<file path="config.mk">
export PLATFORM = asap7
export DESIGN_NAME = fetch_unit
export DESIGN_NICKNAME = d
export VERILOG_FILES = /design/src/rtl/fetch_unit.sv
export SDC_FILE = /design/constraint.sdc
export NUM_CORES = 1
export LEC_CHECK = 0
export BUFFER_PORTS_ARGS = -buffer_cell BUFx3_ASAP7_75t_R
export CAP_MARGIN = 40
export CELL_PAD_IN_SITES_DETAIL_PLACEMENT = 0
export CELL_PAD_IN_SITES_GLOBAL_PLACEMENT = 1
export CORE_MARGIN = 2.5
export CORE_UTILIZATION = 40
export CORNER = TC
export CTS_CLUSTER_DIAMETER = 15
export DETAILED_ROUTE_END_ITERATION = 16
export PLACE_DENSITY_LB_ADDON = 0.1
export SLEW_MARGIN = 5
export SYNTH_ARGS = -nofsm -noshare
export SYNTH_HDL_FRONTEND = slang
export SYNTH_SLANG_ARGS = --single-unit
</file>
<file path="constraint.sdc">
# times in ps, capacitances in fF
create_clock -name clk -period 540 [get_ports clk]
set_input_delay 0 -clock clk [delete_from_list [all_inputs] [get_ports clk]]
set_output_delay 0 -clock clk [all_outputs]
set_load 1 [all_outputs]
</file>
<file path="src/rtl/fetch_unit.sv">
// LEGv8 instruction-fetch stage: program counter, instruction-memory address,
// IF/ID pipeline register and redirect resolution (B, CB and BR).
module fetch_unit #(
    parameter logic [63:0] RESET_PC = 64'h0
) (
    input  logic        clk,
    input  logic        reset_n,
    input  logic        stall,
    output logic [63:0] imem_addr,
    input  logic [31:0] imem_rdata,
    input  logic        br_taken,
    input  logic        br_uncond,
    input  logic [31:0] br_instr,
    input  logic [63:0] br_pc,
    input  logic        br_reg,
    input  logic [63:0] br_reg_target,
    output logic [31:0] if_instr,
    output logic [63:0] if_pc,
    output logic        if_valid
);

    logic [63:0] pc_r;
    logic [31:0] if_instr_r;
    logic [63:0] if_pc_r;
    logic        if_valid_r;

    logic [63:0] offset_s;
    logic [63:0] rel_target_s;
    logic [63:0] reg_target_s;
    logic [63:0] pc_next_s;
    logic [31:0] if_instr_next_s;
    logic [63:0] if_pc_next_s;
    logic        if_valid_next_s;

    // Sign-extended, word-scaled branch offset for B (26-bit) or CB (19-bit) forms.
    always_comb begin
        offset_s = 64'h0;
        if (br_uncond) begin
            offset_s = {{36{br_instr[25]}}, br_instr[25:0], 2'b00};
        end else begin
            offset_s = {{43{br_instr[23]}}, br_instr[23:5], 2'b00};
        end
    end

    // Redirect targets: PC-relative sum wraps mod 2^64; register target is word-aligned.
    always_comb begin
        rel_target_s = br_pc + offset_s;
        reg_target_s = {br_reg_target[63:2], 2'b00};
    end

    // Next-state selection: BR beats B/CB, any redirect beats stall, else sequential fetch.
    always_comb begin
        pc_next_s       = pc_r;
        if_instr_next_s = if_instr_r;
        if_pc_next_s    = if_pc_r;
        if_valid_next_s = if_valid_r;
        if (br_reg) begin
            pc_next_s       = reg_target_s;
            if_instr_next_s = 32'h0;
            if_valid_next_s = 1'b0;
        end else if (br_taken) begin
            pc_next_s       = rel_target_s;
            if_instr_next_s = 32'h0;
            if_valid_next_s = 1'b0;
        end else if (stall) begin
            pc_next_s       = pc_r;
            if_instr_next_s = if_instr_r;
            if_pc_next_s    = if_pc_r;
            if_valid_next_s = if_valid_r;
        end else begin
            pc_next_s       = pc_r + 64'd4;
            if_instr_next_s = imem_rdata;
            if_pc_next_s    = pc_r;
            if_valid_next_s = 1'b1;
        end
    end

    // PC and IF/ID register; async reset clears the slot and reloads RESET_PC.
    always_ff @(posedge clk or negedge reset_n) begin
        if (!reset_n) begin
            pc_r       <= RESET_PC;
            if_instr_r <= 32'h0;
            if_pc_r    <= 64'h0;
            if_valid_r <= 1'b0;
        end else begin
            pc_r       <= pc_next_s;
            if_instr_r <= if_instr_next_s;
            if_pc_r    <= if_pc_next_s;
            if_valid_r <= if_valid_next_s;
        end
    end

    assign imem_addr = pc_r;
    assign if_instr  = if_instr_r;
    assign if_pc     = if_pc_r;
    assign if_valid  = if_valid_r;

endmodule

</file>
==> results_dict.tcl, run 1 <==
set metrics [dict create \
    status "finished clean" \
    synth_cell_type_count 46 \
    drt_iter0_markers 489 \
    core_area_sq_um 572 \
    setup-violations-final 0 \
    timing.fmax_ghz 1.90 \
    drt_pass1_iterations 4 \
    rows 88 \
    crit_type "register to register" \
    die_area_sq_um 850 \
    clock_sinks 161 \
    finalCoreUtilization_pct 52.5 \
    finalWirelength_mm 8.05 \
    placed_cells 2514 \
    post-dp-hpwl_mm 6.35 \
    sw_frac_of_total_pct 35.3 \
    pwr-share-clk_pct 28.3 \
    ys_ff_latch 161 \
    max_slew.worst_pin.slew_ps 242 \
    drv_cap 0 \
    multi_input_area_sq_um 153 \
    drcViolationCount 0 \
    cp_max_fo 8 \
    reg2reg_slack_ps 13 \
    netlist_area_sq_um 233 \
    hold-path-endpoint "imem_addr[60]$_DFFE_PN0P_" \
    fin_cells 2866 \
    cp.required_ps 598 \
    ios 359 \
    synth-seq-area-share_pct 26.1 \
    fin_area_sq_um 300 \
    timing.slew.headroom_pct 24.4 \
    async_flop_share_pct 100 \
    min_from "br_pc[60]" \
    routed_via_density 7.70 \
    r2r-start "imem_addr[2]$_DFFE_PN0P_" \
    start_util_pct 40.8 \
    grt_pass1_wl_mm 11.7 \
    fillers 3283 \
    fin_crit_ps 527 \
    finalHoldViolations 0 \
    cp_data_arrival_time_ps 586 \
    grt_max_degree 121 \
    clock_path_buffers 2 \
    layout-drive-gt1-share_pct 53.4 \
    yosysWarnings 1 \
    htreeDepth 4 \
    vias 22100 \
    rsz0062_at_grt "no" \
    timing.rr.end "imem_addr[61]$_DFFE_PN0P_" \
    chipHeight_um 29.2 \
    gr-usage-all-layers_pct 10.9 \
    hold_depth 5 \
    skew_ps 7.68 \
    ir_worst_vdd_mv 3.16 \
    hp-class "primary input to register" \
    ys.flop_type "DFFASRHQNx1" \
    netlist_instances 1926 \
    ant_nets 0 \
    worstSkewPairLatency_ps 81 \
    drv_slew 0 \
    crit_path_end_kind "register" \
    die_w_um 29.2 \
    cts_tree "built" \
    area.sequential_sq_um 61.0 \
    powerDensity_nw_per_um2 4830 \
    period_share_pct 97.6 \
    switchingPower_mw 0.513 \
    start_kind "register" \
    port_buffers 350 \
    grt_overflow 0 \
    clk_pin_slew_ps 15 \
    synthToLayoutAreaGrowth_pct 28.7 \
    tns_ps 0 \
    fin_ws_ps 12.7 \
    nets 2876 \
    antennaDiodeCount 0 \
    power.internal_mw 0.937 \
    p_total_mw 1.45 \
    gp_congestion 0.624 \
    grt_pass1_vias 19300 \
    synth.avg_cell_area_sq_um 0.121 \
    r2r_cells 13 \
    cts_buffers 17 \
    p_comb_share_pct 44.7 \
    hold_slack_ps 3.65 \
    cts_root_buffer "BUFx8" \
    dp_worst_setup_slack_ps 29.2 \
    wl_per_cell_um 2.81 \
    p_leak_nw 243 \
    p_seq_share_pct 27.0 \
    place_area_sq_um 270 \
]
## worst max-delay path: stages, from the launching register on
cell	delay, ps
DFFASRHQNx1	76
OR5x1	52
OR4x2	49
OR4x1	53
OR3x1	42
BUFx3	30
OR2x6	31
OR4x2	55
OAI21x1	18
AOI21x1	14
OAI22x1	16
BUFx2	25
AO31x2	22
BUFx2	17
## registers in the layout, indices dropped and copies added, names as in the netlist
signal,flops
if_instr,32
if_pc,64
if_valid,1
imem_addr,64
## what timing repair did
item                       CTS  global route
resized for setup            0             0
setup buffers                0             0
setup endpoints to repair    0             0
hold buffers               319             1
hold endpoints to repair   137             3
## final cells by class
cell class | instances | area share, %
tie | 161 | 2.34
timing repair buffer | 701 | 19.0
clock buffer | 20 | 1.94
multi-input combinational | 1408 | 50.9
inverter | 227 | 3.32
tap | 176 | 1.71
sequential | 161 | 20.3
clock inverter | 12 | 0.471
## worst max-delay path by stage
stage,cells after the start,start,endpoint
floorplan,12,imem_addr[3]$_DFFE_PN0P_,imem_addr[63]$_DFFE_PN0P_
global placement,12,br_uncond,imem_addr[49]$_DFFE_PN0P_
detailed placement,14,br_uncond,imem_addr[44]$_DFFE_PN0P_
CTS,12,imem_addr[2]$_DFFE_PN0P_,imem_addr[49]$_DFFE_PN0P_
global route,13,imem_addr[2]$_DFFE_PN0P_,imem_addr[61]$_DFFE_PN0P_
finish,13,imem_addr[2]$_DFFE_PN0P_,imem_addr[61]$_DFFE_PN0P_
## kinds of logic (layout without fill, tap and decap cells)
logic type | Yosys count | count (layout) | share of synthesized area (%)
buffers and inverters | 356 | 960 | 8.35
XOR/XNOR | 122 | 122 | 8.39
other | 1 | 161 | 0.0187
AO/OA/AOI/OAI | 626 | 626 | 30.7
adder cells (fa/ha/maj) | 8 | 8 | 0.481
AND/OR/NAND/NOR | 652 | 652 | 25.9
flip-flops | 161 | 161 | 26.1
## power by group through the flow
stage                     clock network [mW]  registers [mW]  logic (mW)
after floorplan                            0           0.391       0.411
after global placement                     0           0.396       0.593
after detailed placement                   0           0.396       0.596
after CTS                              0.415           0.391       0.647
after global routing                   0.426           0.394       0.676
final                                  0.411           0.391       0.648
## cell usage in the layout (no fill, tap or decap), types with 8 or more instances in the layout
cell type    count
AO21x1         178
NOR3x1           8
OR5x1           14
BUFx3          373
BUFx2          320
AO211x2         10
OA31x2          11
OR4x1           53
OR3x1           72
OR2x2          121
AND2x2         180
AO32x1          41
AND4x1          43
TIEHIx1        161
DFFASRHQNx1    161
XOR2x2          25
OAI21x1         40
OA22x2          11
NOR2x1          34
AOI21x1         29
OA21x2         158
XNOR2x2         96
AOI211x1        10
INVx1          225
AO22x1          13
OA211x2         62
OAI22x1         17
AND3x1          77
NAND2x1         37
AO221x1         20
BUFx16f         16
## synth_stat cells (all sizes together), types with 11 or more instances
| cell | n | area share [%] |
|---|---|---|
| INV | 227 | 4.3 |
| AND2 | 180 | 6.7 |
| AO21 | 178 | 6.7 |
| DFFASRHQN | 161 | 26 |
| OA21 | 158 | 6.9 |
| BUF | 129 | 4.1 |
| OR2 | 123 | 4.7 |
| XNOR2 | 97 | 6.7 |
| AND3 | 77 | 2.9 |
| OR3 | 72 | 2.7 |
| OA211 | 62 | 3.1 |
| OR4 | 55 | 2.4 |
| AND4 | 43 | 1.9 |
| AO32 | 41 | 2.0 |
| OAI21 | 40 | 2.0 |
| NAND2 | 37 | 1.4 |
| NOR2 | 34 | 1.3 |
| AOI21 | 29 | 1.4 |
| XOR2 | 25 | 1.7 |
| AO221 | 20 | 1.2 |
| OAI22 | 17 | 1.1 |
| OR5 | 14 | 0.70 |
| AO22 | 13 | 0.73 |
| OA22 | 11 | 0.69 |
| OA31 | 11 | 1.0 |
## metal layers
layer	vias up	wire (um)	track usage (%)
M5	0	326	2.82
M7	-	0	0
M1	8110	-	-
M2	12200	3210	26.3
M4	235	876	3.26
M6	0	0	0
M3	1570	3640	20.7
No activity file was read; power rests on OpenSTA's default activity.
==> run 2: changes to the inputs <==
- BUFFER_PORTS_ARGS: -buffer_cell BUFx3_ASAP7_75t_R -> -buffer_cell BUFx4_ASAP7_75t_R
- PLACE_DENSITY: unset -> 0.77
- PLACE_DENSITY_LB_ADDON: 0.1 -> unset
==> results_dict.tcl, run 2 (synthesized netlist as in run 1, its figures left out) <==
set metrics [dict create \
    routed_via_density 7.73 \
    power.internal_mw 0.945 \
    htreeDepth 4 \
    gr-usage-all-layers_pct 10.7 \
    wl_per_cell_um 2.80 \
    finalWirelength_mm 7.89 \
    post-dp-hpwl_mm 6.24 \
    p_leak_nw 247 \
    drv_cap 0 \
    chipHeight_um 29.2 \
    p_total_mw 1.46 \
    p_seq_share_pct 26.6 \
    hp-class "primary input to register" \
    gp_congestion 0.603 \
    ios 359 \
    grt_pass1_wl_mm 11.5 \
    die_area_sq_um 850 \
    rsz0062_at_grt "no" \
    drv_slew 0 \
    drcViolationCount 0 \
    final_common_cell "BUFx4" \
    r2r_cells 13 \
    start_kind "register" \
    fin_area_sq_um 304 \
    cp.required_ps 600 \
    crit_type "register to register" \
    powerDensity_nw_per_um2 4820 \
    clock_path_buffers 2 \
    nets 2831 \
    die_w_um 29.2 \
    fin_crit_ps 533 \
    start_util_pct 40.8 \
    port_buffers 350 \
    cts_tree "built" \
    grt_pass1_vias 19000 \
    timing.slew.headroom_pct 39.8 \
    layout_common_cells "BUFx4 (350), BUFx2 (275), INVx1 (225)" \
    cts_buffers 17 \
    period_share_pct 98.7 \
    switchingPower_mw 0.518 \
    ir_worst_vdd_mv 2.59 \
    layout-drive-gt1-share_pct 52.6 \
    core_area_sq_um 572 \
    clk_pin_slew_ps 18 \
    drt_iter0_markers 567 \
    skew_ps 8.38 \
    worstSkewPairLatency_ps 82 \
    sw_frac_of_total_pct 35.4 \
    tns_ps 0 \
    crit_path_end_kind "register" \
    antennaDiodeCount 0 \
    grt_max_degree 70 \
    ant_nets 0 \
    vias 21800 \
    cp_data_arrival_time_ps 592 \
    clock_sinks 161 \
    synthToLayoutAreaGrowth_pct 30.1 \
    finalHoldViolations 0 \
    p_comb_share_pct 44.8 \
    place_area_sq_um 275 \
    drt_pass1_iterations 4 \
    max_slew.worst_pin.slew_ps 193 \
    status "finished clean" \
    setup-violations-final 0 \
    cts_root_buffer "BUFx8" \
    hold_depth 5 \
    cp_max_fo 8 \
    pwr-share-clk_pct 28.6 \
    grt_overflow 0 \
    timing.fmax_ghz 1.88 \
    rows 88 \
]
run 2: changes by cell type in the layout (fill, tap and decap cells not counted), moves of 2 or more:
cell and change:
BUFx3 -350, BUFx4 +349, BUFx2 -45, INVx5 -4, BUFx8 -2, CKINVDCx5p33 +2, CKINVDCx6p67 +2, CKINVDCx8 +2
run 2: critical path: stages, from the launching register on:
cell	delay, ps
DFFASRHQNx1	65
OR5x1	56
OR4x2	60
OR4x1	55
OR3x1	41
BUFx3	30
OR2x6	31
OR4x2	54
OAI21x1	18
AOI21x1	14
OAI22x1	18
BUFx2	26
AO31x2	22
BUFx2	17
run 2: stage by stage:
| stage | worst slack, ps | util (%) | hold WS, ps | instances |
|---|---|---|---|---|
| 3_5_place_dp | 33.5 | 48.0 | 31.4 | 2511 |
| 4_1_cts | 7.46 | 53.0 | 0.0205 | 2818 |
| 6_report | 7.05 | 53.1 | 2.38 | 2821 |
| 3_3_place_gp | 37.1 | 48.0 | 31.2 | 2510 |
| 2_1_floorplan | 20.0 | - | -21.2 | 2086 |
| 5_1_grt | 1.09 | 53.1 | 0.575 | 2821 |
run 2: power groups by stage:
stage               clock network [mW]  registers (mW)  logic, mW
global placement                     0           0.395      0.606
global route                     0.435           0.393      0.683
detailed placement                   0           0.396      0.610
CTS                              0.422           0.390      0.654
finish                           0.418           0.390      0.655
floorplan                            0           0.391      0.411
run 2: area by class of cell:
cell class / instances / area, sq um
repair buffers: 656 / 59.2
fillers: 3053 / 268
tie cells: 161 / 7.04
flip-flops and latches: 161 / 61.0
inverters: 227 / 9.96
clock inverters: 14 / 3.03
multi-input cells: 1408 / 153
well taps: 176 / 5.13
clock buffers: 18 / 5.51
run 2: layer usage:
metal,part of all wire (%),vias to the layer above,GRT usage [%],wire length (um)
M1,-,8019,-,-
M2,39,11900,25.8,3060
M3,44,1610,19.8,3510
M4,13,243,3.67,989
M5,4.2,2,2.95,329
M6,0.025,0,0,2
M7,0,-,0,0
run 2: what timing repair did:
item | 4_1_cts | 5_1_grt
endpoints found under the setup margin | 0 | 2
hold endpoints to repair | 165 | 1
hold buffers | 275 | 1
setup buffers | 0 | 2
run 2: path summary, 6_finish.rpt:
path	start	to	slack, ps
worst min register to register	if_pc[8]$_DFFE_PN0P_	if_pc[8]$_DFFE_PN0P_	72
max in group asynchronous	reset_n	imem_addr[44]$_DFFE_PN0P_	466
worst max register to register	imem_addr[5]$_DFFE_PN0P_	imem_addr[61]$_DFFE_PN0P_	7
min in group asynchronous	reset_n	imem_addr[36]$_DFFE_PN0P_	15
worst max-delay path	imem_addr[5]$_DFFE_PN0P_	imem_addr[61]$_DFFE_PN0P_	7
worst min-delay path	br_reg_target[54]	imem_addr[54]$_DFFE_PN0P_	2
==> run 3: changes to the inputs <==
- CAP_MARGIN: 40 -> 20
- REMOVE_ABC_BUFFERS: unset -> 1
==> results_dict.tcl, run 3 (synthesized netlist as in run 1, its figures left out) <==
set metrics [dict create \
    rows 88 \
    worst_path_max_delay_cell "DFFASRHQNx1" \
    max_slew.worst_pin.slew_ps 180 \
    powerDensity_nw_per_um2 4780 \
    setup-violations-final 0 \
    htreeDepth 4 \
    finalHoldViolations 0 \
    port_buffers 350 \
    clk_pin_slew_ps 14 \
    cp_max_fo 8 \
    final_common_cell "BUFx4" \
    fin_crit_ps 531 \
    fillers 3121 \
    crit_buf_inv 2 \
    place_area_sq_um 275 \
    start_util_pct 40.8 \
    fin_area_sq_um 301 \
    clock_path_buffers 2 \
    drt_iter0_markers 511 \
    power.internal_mw 0.944 \
    worstSkewPairLatency_ps 83 \
    antennaDiodeCount 0 \
    vias 21700 \
    chipHeight_um 29.2 \
    ant_nets 0 \
    gp_congestion 0.593 \
    die_w_um 29.2 \
    placed_cells 2511 \
    ios 359 \
    nets 2827 \
    sw_frac_of_total_pct 34.5 \
    synthToLayoutAreaGrowth_pct 29.2 \
    skew_ps 9.29 \
    status "finished clean" \
    finalCoreUtilization_pct 52.7 \
    layout_common_cells "BUFx4 (350), BUFx2 (274), INVx1 (225)" \
    finalWirelength_mm 7.86 \
    p_seq_share_pct 27.1 \
    gr-usage-all-layers_pct 10.7 \
    drv_cap 0 \
    fin_ws_ps 9.49 \
    max_stage_delay_ps 67 \
    ir_worst_vdd_mv 2.95 \
    crit_chain "OR5x1 -> OR4x2 -> OR4x1 -> OR3x1 -> BUFx3 -> OR3x2 -> OR4x1 -> NAND2x1 -> AND3x1 -> OR5x1 -> OA211x2 -> BUFx2" \
    fin_cells 2817 \
    wl_per_cell_um 2.79 \
    path_delay_family "simple AND/OR/NAND/NOR gates" \
    switchingPower_mw 0.498 \
    post-dp-hpwl_mm 6.17 \
    cts_buffers 17 \
    p_leak_nw 246 \
    drcViolationCount 0 \
    cp_data_arrival_time_ps 589 \
    layout-drive-gt1-share_pct 52.6 \
    cts_tree "built" \
    grt_pass1_vias 19300 \
    hp-class "primary input to register" \
    drv_slew 0 \
    cts_root_buffer "BUFx8" \
    timing.slew.headroom_pct 43.6 \
    grt_overflow 0 \
    drt_pass1_iterations 4 \
    grt_pass1_wl_mm 11.5 \
    routed_via_density 7.72 \
    rsz0062_at_grt "no" \
    period_share_pct 98.2 \
    die_area_sq_um 850 \
    core_area_sq_um 572 \
    grt_max_degree 91 \
    start_kind "register" \
    tns_ps 0 \
    crit_path_end_kind "register" \
    clock_sinks 161 \
    dp_worst_setup_slack_ps 32.6 \
    cp.required_ps 598 \
    crit_type "register to register" \
    p_comb_share_pct 45.2 \
    pwr-share-clk_pct 27.7 \
    timing.fmax_ghz 1.88 \
]
-- run 3: changes by cell type in the layout (fill, tap and decap cells not counted), moves of 2 or more --
cell          before  now
CKINVDCx8          2    0
CKINVDCx5p33       3    0
INVx3              1    5
CKINVDCx6p67       2    0
-- run 3: per-stage QoR --
step	hold slack, ps	total power, mW
final	3.13	1.44
after global routing	0.116	1.49
after floorplan	-21.2	0.779
after detailed placement	31.7	1.00
after CTS	0.0486	1.45
after global placement	31.7	1.00
-- run 3: what timing repair did --
item | CTS | global route
hold buffers | 271 | 2
setup buffers | 0 | 1
setup endpoints to repair | 0 | 1
endpoints found under the hold margin | 167 | 2
-- run 3: worst paths after layout --
kind | from | endpoint | slack, ps | depth (start not counted)
hold / removal | br_reg_target[43] | imem_addr[43]$_DFFE_PN0P_ | 3 | 4
min in group asynchronous | reset_n | if_pc[20]$_DFFE_PN0P_ | 4 | 5
setup / recovery | imem_addr[6]$_DFFE_PN0P_ | imem_addr[49]$_DFFE_PN0P_ | 9 | 12
setup reg to reg | imem_addr[6]$_DFFE_PN0P_ | imem_addr[49]$_DFFE_PN0P_ | 9 | 12
max in group asynchronous | reset_n | if_pc[42]$_DFFE_PN0P_ | 457 | 6
hold reg to reg | if_pc[32]$_DFFE_PN0P_ | if_pc[32]$_DFFE_PN0P_ | 72 | 2
-- run 3: power by group through the flow --
stage          Combinational, mW  Sequential, mW  Clock [mW]
5_1_grt                    0.680           0.393       0.415
2_1_floorplan              0.388           0.392           0
3_5_place_dp               0.608           0.396           0
4_1_cts                    0.651           0.390       0.404
3_3_place_gp               0.606           0.395           0
6_report                   0.652           0.391       0.400
-- run 3: tightest hold or removal path, stage by stage --
cell	delay, ps
BUFx2	17
BUFx4	25
OA211x2	30
AO221x1	22
-- run 3: routing by layer --
metal	vias to the layer above	global-route usage, %	wire, um
M7	-	0	0
M6	0	0	0
M5	0	4.52	528
M4	280	2.87	820
M3	1561	20.3	3580
M2	11900	24.6	2930
M1	8012	-	-
-- run 3: area by class of cell --
cell class	instances	area, sq um	share of cell area [%]
Multi-Input combinational cell	1408	153	50.7
Sequential cell	161	61.0	20.2
Timing Repair Buffer	652	58.6	19.4
Inverter	227	9.96	3.30
Tie cell	161	7.04	2.34
Clock buffer	21	5.83	1.93
Tap cell	176	5.13	1.70
Clock inverter	11	0.977	0.324
